## src/rtl/decoder_scan_if.sv

```systemverilog
// Bundle between a sequencing controller and the decoder_scan line driver.
// The controller owns the master side; the decoder owns the slave side.
interface decoder_scan_if #(
    parameter int IN_W = 2
) ();
    logic                   i_en;
    logic                   i_mode;
    logic                   i_blank;
    logic [IN_W-1:0]        i_in;
    logic                   i_in_valid;
    logic [(1<<IN_W)-1:0]   o_out;
    logic                   o_out_valid;
    logic [IN_W-1:0]        o_idx;

    modport master (
        output i_en, i_mode, i_blank, i_in, i_in_valid,
        input  o_out, o_out_valid, o_idx
    );

    modport slave (
        input  i_en, i_mode, i_blank, i_in, i_in_valid,
        output o_out, o_out_valid, o_idx
    );
endinterface

```

## src/rtl/decoder_scan.sv

```systemverilog
// Registered binary-to-one-hot decoder with a prescaled scan mode that walks
// the selected line across all outputs (LED rows, digit selects).
module decoder_scan #(
    parameter int IN_W       = 2,
    parameter int DIV        = 4,
    parameter bit ACTIVE_LOW = 1'b0
) (
    input  logic            i_clk,
    input  logic            i_rst,
    decoder_scan_if.slave   bus
);
    localparam int OUT_W = 1 << IN_W;
    localparam int PRE_W = (DIV > 1) ? $clog2(DIV) : 1;
    localparam logic [PRE_W-1:0] PRE_LAST = PRE_W'(DIV - 1);

    logic [IN_W-1:0]  r_idx;
    logic [PRE_W-1:0] r_pre;
    logic             r_mode_q;
    logic             r_sel;
    logic             r_blank;
    logic             r_out_valid;
    logic [OUT_W-1:0] w_onehot;

    always_ff @(posedge i_clk) begin
        if (i_rst) begin
            r_idx       <= '0;
            r_pre       <= '0;
            r_mode_q    <= 1'b0;
            r_sel       <= 1'b0;
            r_blank     <= 1'b0;
            r_out_valid <= 1'b0;
        end else if (!bus.i_en) begin
            r_out_valid <= 1'b0;
        end else begin
            // mode_q only tracks enabled cycles so a toggle during a stall
            // is still seen as a transition once enable returns
            r_mode_q <= bus.i_mode;
            r_blank  <= bus.i_blank;
            if (!bus.i_mode) begin
                r_out_valid <= 1'b0;
                if (bus.i_in_valid) begin
                    r_idx       <= bus.i_in;
                    r_sel       <= 1'b1;
                    r_pre       <= '0;
                    r_out_valid <= 1'b1;
                end
            end else if (!r_mode_q) begin
                r_idx       <= '0;
                r_pre       <= '0;
                r_sel       <= 1'b1;
                r_out_valid <= 1'b1;
            end else if (r_pre == PRE_LAST) begin
                // index width is exactly log2(OUT_W), so overflow is the wrap
                r_pre       <= '0;
                r_idx       <= r_idx + IN_W'(1);
                r_out_valid <= 1'b1;
            end else begin
                r_pre       <= r_pre + PRE_W'(1);
                r_out_valid <= 1'b0;
            end
        end
    end

    always_comb begin
        w_onehot = '0;
        if (r_sel && !r_blank) begin
            w_onehot = OUT_W'(1) << r_idx;
        end
    end

    assign bus.o_out       = ACTIVE_LOW ? ~w_onehot : w_onehot;
    assign bus.o_out_valid = r_out_valid;
    assign bus.o_idx       = r_idx;
endmodule

```

## src/flat_wrapper.sv

```systemverilog
// flat-port wrapper written by rule: the top's interface ports become plain ports
module decoder_scan_flat 
#(
    parameter int IN_W       = 2,
    parameter int DIV        = 4,
    parameter bit ACTIVE_LOW = 1'b0
)
  (i_clk, i_rst, bus_i_en, bus_i_mode, bus_i_blank, bus_i_in, bus_i_in_valid, bus_o_out, bus_o_out_valid, bus_o_idx);
  decoder_scan_if #(.IN_W(IN_W)) bus_i ();
  input  logic i_clk;
  input  logic i_rst;
  input wire logic [$bits(bus_i.i_en)-1:0] bus_i_en;
  input wire logic [$bits(bus_i.i_mode)-1:0] bus_i_mode;
  input wire logic [$bits(bus_i.i_blank)-1:0] bus_i_blank;
  input wire logic [$bits(bus_i.i_in)-1:0] bus_i_in;
  input wire logic [$bits(bus_i.i_in_valid)-1:0] bus_i_in_valid;
  output wire logic [$bits(bus_i.o_out)-1:0] bus_o_out;
  output wire logic [$bits(bus_i.o_out_valid)-1:0] bus_o_out_valid;
  output wire logic [$bits(bus_i.o_idx)-1:0] bus_o_idx;
  assign bus_i.i_en = bus_i_en;
  assign bus_i.i_mode = bus_i_mode;
  assign bus_i.i_blank = bus_i_blank;
  assign bus_i.i_in = bus_i_in;
  assign bus_i.i_in_valid = bus_i_in_valid;
  assign bus_o_out = bus_i.o_out;
  assign bus_o_out_valid = bus_i.o_out_valid;
  assign bus_o_idx = bus_i.o_idx;
  decoder_scan #(.IN_W(IN_W), .DIV(DIV), .ACTIVE_LOW(ACTIVE_LOW)) u_core (.i_clk(i_clk), .i_rst(i_rst), .bus(bus_i));
endmodule
```

## config.mk

```make
export PLATFORM = ihp-sg13g2
export DESIGN_NAME = decoder_scan_flat
export DESIGN_NICKNAME = d
export VERILOG_FILES = /design/src/rtl/decoder_scan_if.sv /design/src/rtl/decoder_scan.sv /design/src/flat_wrapper.sv
export SDC_FILE = /design/constraint.sdc
export NUM_CORES = 1
export LEC_CHECK = 0
export ABC_AREA = 1
export BUFFER_PORTS_ARGS = -buffer_cell sg13g2_buf_4
export CAP_MARGIN = 10
export CORE_AREA = 18 18 81 84
export DETAILED_ROUTE_END_ITERATION = 10
export DIE_AREA = 0 0 99 102
export SYNTH_ARGS = -nofsm -noshare
export SYNTH_HDL_FRONTEND = slang
export SYNTH_SLANG_ARGS = --single-unit
```

## constraint.sdc

```tcl
create_clock -name i_clk -period 0.8 [get_ports i_clk]
set_input_delay 0.04 -clock i_clk [delete_from_list [all_inputs] [get_ports i_clk]]
set_output_delay 0.04 -clock i_clk [all_outputs]
set_load 0.01 [all_outputs]
```

# ---- Word level (Yosys, flattened, before mapping)
# Cells that the tools add are included.
dict set report word_totals {
  register_bits 8
  input_bits 8
  output_inout_bits 7
  elab_cells 36
}
dict set report classes {
  n_addsub 2
  n_eq_ne 3
  shift 1
  muxes 16
  bitwise_logic 1
  n_reduce_logical 7
}
# cell n
set op_table {}
lappend op_table {{$mux 2} 8}
lappend op_table {{$mux 1} 7}
lappend op_table {{$reduce_and 3->1} 2}
lappend op_table {{$add 2x1->2 const B} 2}
lappend op_table {{$mux 4} 1}
lappend op_table {{$shl 1x2->4 const A} 1}
lappend op_table {{$ne 3x3->1 const B} 1}
lappend op_table {{$eq 2x2->1 const B} 1}
lappend op_table {{$ne 2x2->1 const B} 1}
lappend op_table {{$reduce_and 2->1} 1}
lappend op_table {{$reduce_bool 2->1} 1}
lappend op_table {{$reduce_or 2->1} 1}
lappend op_table {{$logic_and 1x1->1} 1}
lappend op_table {{$logic_not 1->1} 1}
lappend op_table {{$not 1->1} 1}

# ---- Longest topological paths before layout
dict set report depth {
  ltp_word 4
  mapped_depth 7
  depth_no_buf 7
}

# ---- Worst setup path after synthesis
# No wires, ideal clock.
dict set report synth_path {
  path_type {register to register}
  from {reg u_core.r_mode_q}
  to {reg u_core.r_idx[0] (netlist: u_core.bus.o_idx[0])}
  setup_time_ns 0.118
  t_arrival_ns 0.513
  t_required_ns 0.682
  slack_ns 0.168
  path_stages_with_launch 7
  n_path_buf 0
  period_less_slack_ns 0.632
  cell_sequence {dfrbpq_1 > nand2_2 > inv_1 > nand2_2 > nand2_2 > nand3_1 > nand2_2}
}
dict set report synth_between {
  elab_chain_len 2
  word_cells_on_any_way 4
  classes_between {1 x eq/ne; 2 x mux; 1 x reduce/logical}
}
# item line
set synth_lines {}
lappend synth_lines {{start: declaration} decoder_scan.sv:18} ;# logic r_mode_q;
lappend synth_lines {{start signal: assignment} decoder_scan.sv:37} ;# r_mode_q <= bus.i_mode;
lappend synth_lines {{$ne 3x3->1 (no source line) / $mux 2 (equally long branches)} -}
lappend synth_lines {{$reduce_and 3->1 (no source line) / $mux 2 (equally long branches)} -}
lappend synth_lines {{end signal: assignment} decoder_scan.sv:42} ;# r_idx <= bus.i_in;
lappend synth_lines {{end signal: assignment} decoder_scan.sv:55} ;# r_idx <= r_idx + IN_W'(1);
lappend synth_lines {{end: declaration} decoder_scan.sv:16} ;# logic [IN_W-1:0] r_idx;
# Parallel ways exist; a longest one is shown, timed or not.
# A chain may end at the register's enable or synchronous reset.

# ---- Final worst setup path
dict set report layout_path {
  from {reg u_core.r_blank}
  to {out bus_o_out[1]}
}
dict set report layout_between {
  elab_chain_len 3
}
# item line
set layout_lines {}
lappend layout_lines {{start: declaration} decoder_scan.sv:20} ;# logic r_blank;
lappend layout_lines {{start signal: assignment} decoder_scan.sv:38} ;# r_blank <= bus.i_blank;
lappend layout_lines {{$logic_not 1->1} decoder_scan.sv:66} ;# if (r_sel && !r_blank) begin
lappend layout_lines {{$logic_and 1x1->1} decoder_scan.sv:66}
lappend layout_lines {{$mux 4} decoder_scan.sv:66}
lappend layout_lines {{end: declaration} flat_wrapper.sv:17} ;# output wire logic [$bits(bus_i.o_out)-1:0] bus_o_out;
# Every way passes these cells.

==> impl_metrics.csv <==
group,metric,value,unit
sta,final_max_slew_viol_count,0,
critical_path,end_kind,"output port",
power_and_ir_drop,p_leak,186.2,nW
critical_path,crit_start,"u_core.r_blank",
clock_tree,cts_sinks,8,
sta,period_minus_slack,723.2,ps
routing,vias,371,
logic_synthesis,synth.avg_cell_area,14.12,um^2
layout,n_antenna_cell,0,
die,die_y,102,um
sta,tightest_slew,103.2,ps
layout,final_layout_size_suffix_gt1_share,36.71,%
critical_path,cp.arrival,680,ps
layout,final_util,26.61,%
die,num_rows,17,
layout,nNetsFinal,89,
sta,finalCritPeriodShare,90.40,%
logic_synthesis,synth-seq-area-share,50.47,%
clock_tree,clk_pin_slew,50,ps
grt,grt_pass1_vias,449,
sta,drv_fanout,0,
die,coreArea,4010,um^2
clock_tree,tritoncts,"done",
routing,dr.first_iter.drc_count,33,
hold_path,min_to,"u_core.r_sel",
logic_synthesis,synth_top_cell_area_share,50.47,%
layout,layout_common_cells,"buf_4 (14), nand2_1 (10), nand2_2 (8), tiehi (8)",
logic_synthesis,syn_area,776.6,um^2
logic_synthesis,ys_warn_count,1,
sta,hold_violations,0,
logic_synthesis,synth_top_cell_by_area,"dfrbpq_1",
critical_path,critPathLaunchType,"register",
critical_path,timing.rr.end,"u_core.bus.o_idx[0]",
hold_path,hold_class,"primary input to register",
power_and_ir_drop,pwr_density_cell,785.5,nW/um^2
clock_tree,cts.repair.resized,0,
clock_tree,cts_made_buffers,3,
hold_path,hp-start,"i_rst",
logic_synthesis,syn_inst,55,
sta,final-setup-viol-count,0,
layout,syn_to_final_growth,37.38,%
die,taps,0,
die,die_area,10100,um^2
routing,vias_per_cell,4.696,
critical_path,r2r_slack,100,ps
critical_path,critPathMaxFanout,4,
layout,final_common_cell,"buf_4",
critical_path,crit_required,760,ps
power_and_ir_drop,peakVddDrop,5.301,mV
outcome,status,"finished, final reports clean",
die,num_io_pins,15,
clock_tree,clock_path_buffers,2,
logic_synthesis,synth_area_leaders,"dfrbpq_1 (50%), nand2_1 (10%), nand2_2 (9.8%), a21oi_1 (5.8%), inv_1 (4.9%)",
sta,relSlewSlack,95.88,%
clock_tree,clk_latency,150,ps
clock_tree,postCtsSetupRepairBufs,0,
routing,firstDrtPassIters,2,
clock_tree,cts_hold_buf,0,
routing,drc,0,
hold_path,hold_depth,2,
routing,wl_per_cell,18.78,um
sta,rsz0062_at_grt,"true",
grt,grt_first_pass_wirelength,2635,um
sta,whs,24.78,ps
place,dp.final_hpwl,1293,um
place,place.gp.congestion,0.4708,
critical_path,crit_type,"register to output port",
die,start_util,19.37,%
die,die_x,99,um
grt,track_usage,2.430,%
critical_path,r2r-start,"u_core.r_pre[0]",
job,maxCapViolCount,0,
sta,max_freq,1.383,GHz
grt,grt-ovfl-total,0,
critical_path,r2r_cells,6,
sta,skew,1.684,ps
clock_tree,cts-root-buf,"buf_2",
logic_synthesis,ys_ff_latch,8,
routing,wl,1484,um
routing,ant_nets,0,
grt,antenna_found_initial,0,
grt,grt_start_max_net_pins,7,
clock_tree,htree_levels,1,
logic_synthesis,synth.distinct_cells,12,
place,port_buffers,14,
report_power, final:
group / switching, mW / internal, mW
logic: 0.0527 / 0.0503
registers: 0.00975 / 0.566
clock network: 0.0850 / 0.0741
worst max-delay path by stage:
stage | to | slack (ps) | depth (start not counted)
global placement | u_core.bus.o_idx[0] | 110 | 6
global route | bus_o_out[2] | -40 | 4
floorplan | u_core.bus.o_idx[0] | 170 | 6
finish | bus_o_out[1] | 80 | 4
CTS | bus_o_out[2] | 10 | 4
detailed placement | u_core.bus.o_idx[0] | 90 | 6
state kept, by name, summed over array words and instances, names as in the netlist:
name                    flops
u_core.r_mode_q             1
u_core.bus.o_out_valid      1
u_core.r_sel                1
u_core.bus.o_idx            2
u_core.r_blank              1
u_core.r_pre                2
stage by stage:
stage               power (mW)  cell area (um^2)  cells  worst slack (ps)  setup TNS (ps)
finish                  0.8380              1067     79             76.82               0
global route            0.8839              1067     79            -36.50          -72.90
CTS                     0.8447              1058     79             11.94               0
detailed placement      0.6846              1031     76             91.78               0
global placement        0.6822              1031     76             106.9               0
floorplan               0.6296             827.4     62             168.1               0
worst max-delay path, stage by stage (launching register included):
cell and delay [ps]:
dfrbpq_1 170, inv_1 50, nand2_2 70, nor3_1 100, buf_4 130
layout make-up:
type / count / area (um^2)
fillers: 293 / 2943
flip-flops and latches: 8 / 395.5
multi-input cells: 39 / 342.9
repair buffers: 14 / 203.2
tie cells: 8 / 58.06
inverters: 7 / 39.92
clock buffers: 3 / 27.22
logic make-up (layout without fill, tap and decap cells):
logic type | Yosys count | after routing | share of synthesized area (%)
other | 1 | 8 | 0.9346
and+or+nand+nor | 31 | 31 | 34.35
buffers and inverters | 7 | 24 | 4.907
AOI/OAI and AO/OA | 8 | 8 | 9.346
DFF | 8 | 8 | 50.47
synth_stat cells (all sizes together):
| master | n |
|---|---|
| nor2b | 2 |
| dfrbpq | 8 |
| o21ai | 3 |
| inv | 7 |
| nand3 | 3 |
| nor2 | 6 |
| nor3 | 2 |
| nand2 | 18 |
| a21oi | 5 |
| tiehi | 1 |
layer usage:
metal	vias up	routed length (um)	GRT usage, %
Metal5	-	0	0
Metal4	0	1	0
Metal3	2	789	4.385
Metal2	150	693	5.407
Metal1	219	-	-
Note: power is estimated with default switching activity, not from simulation.
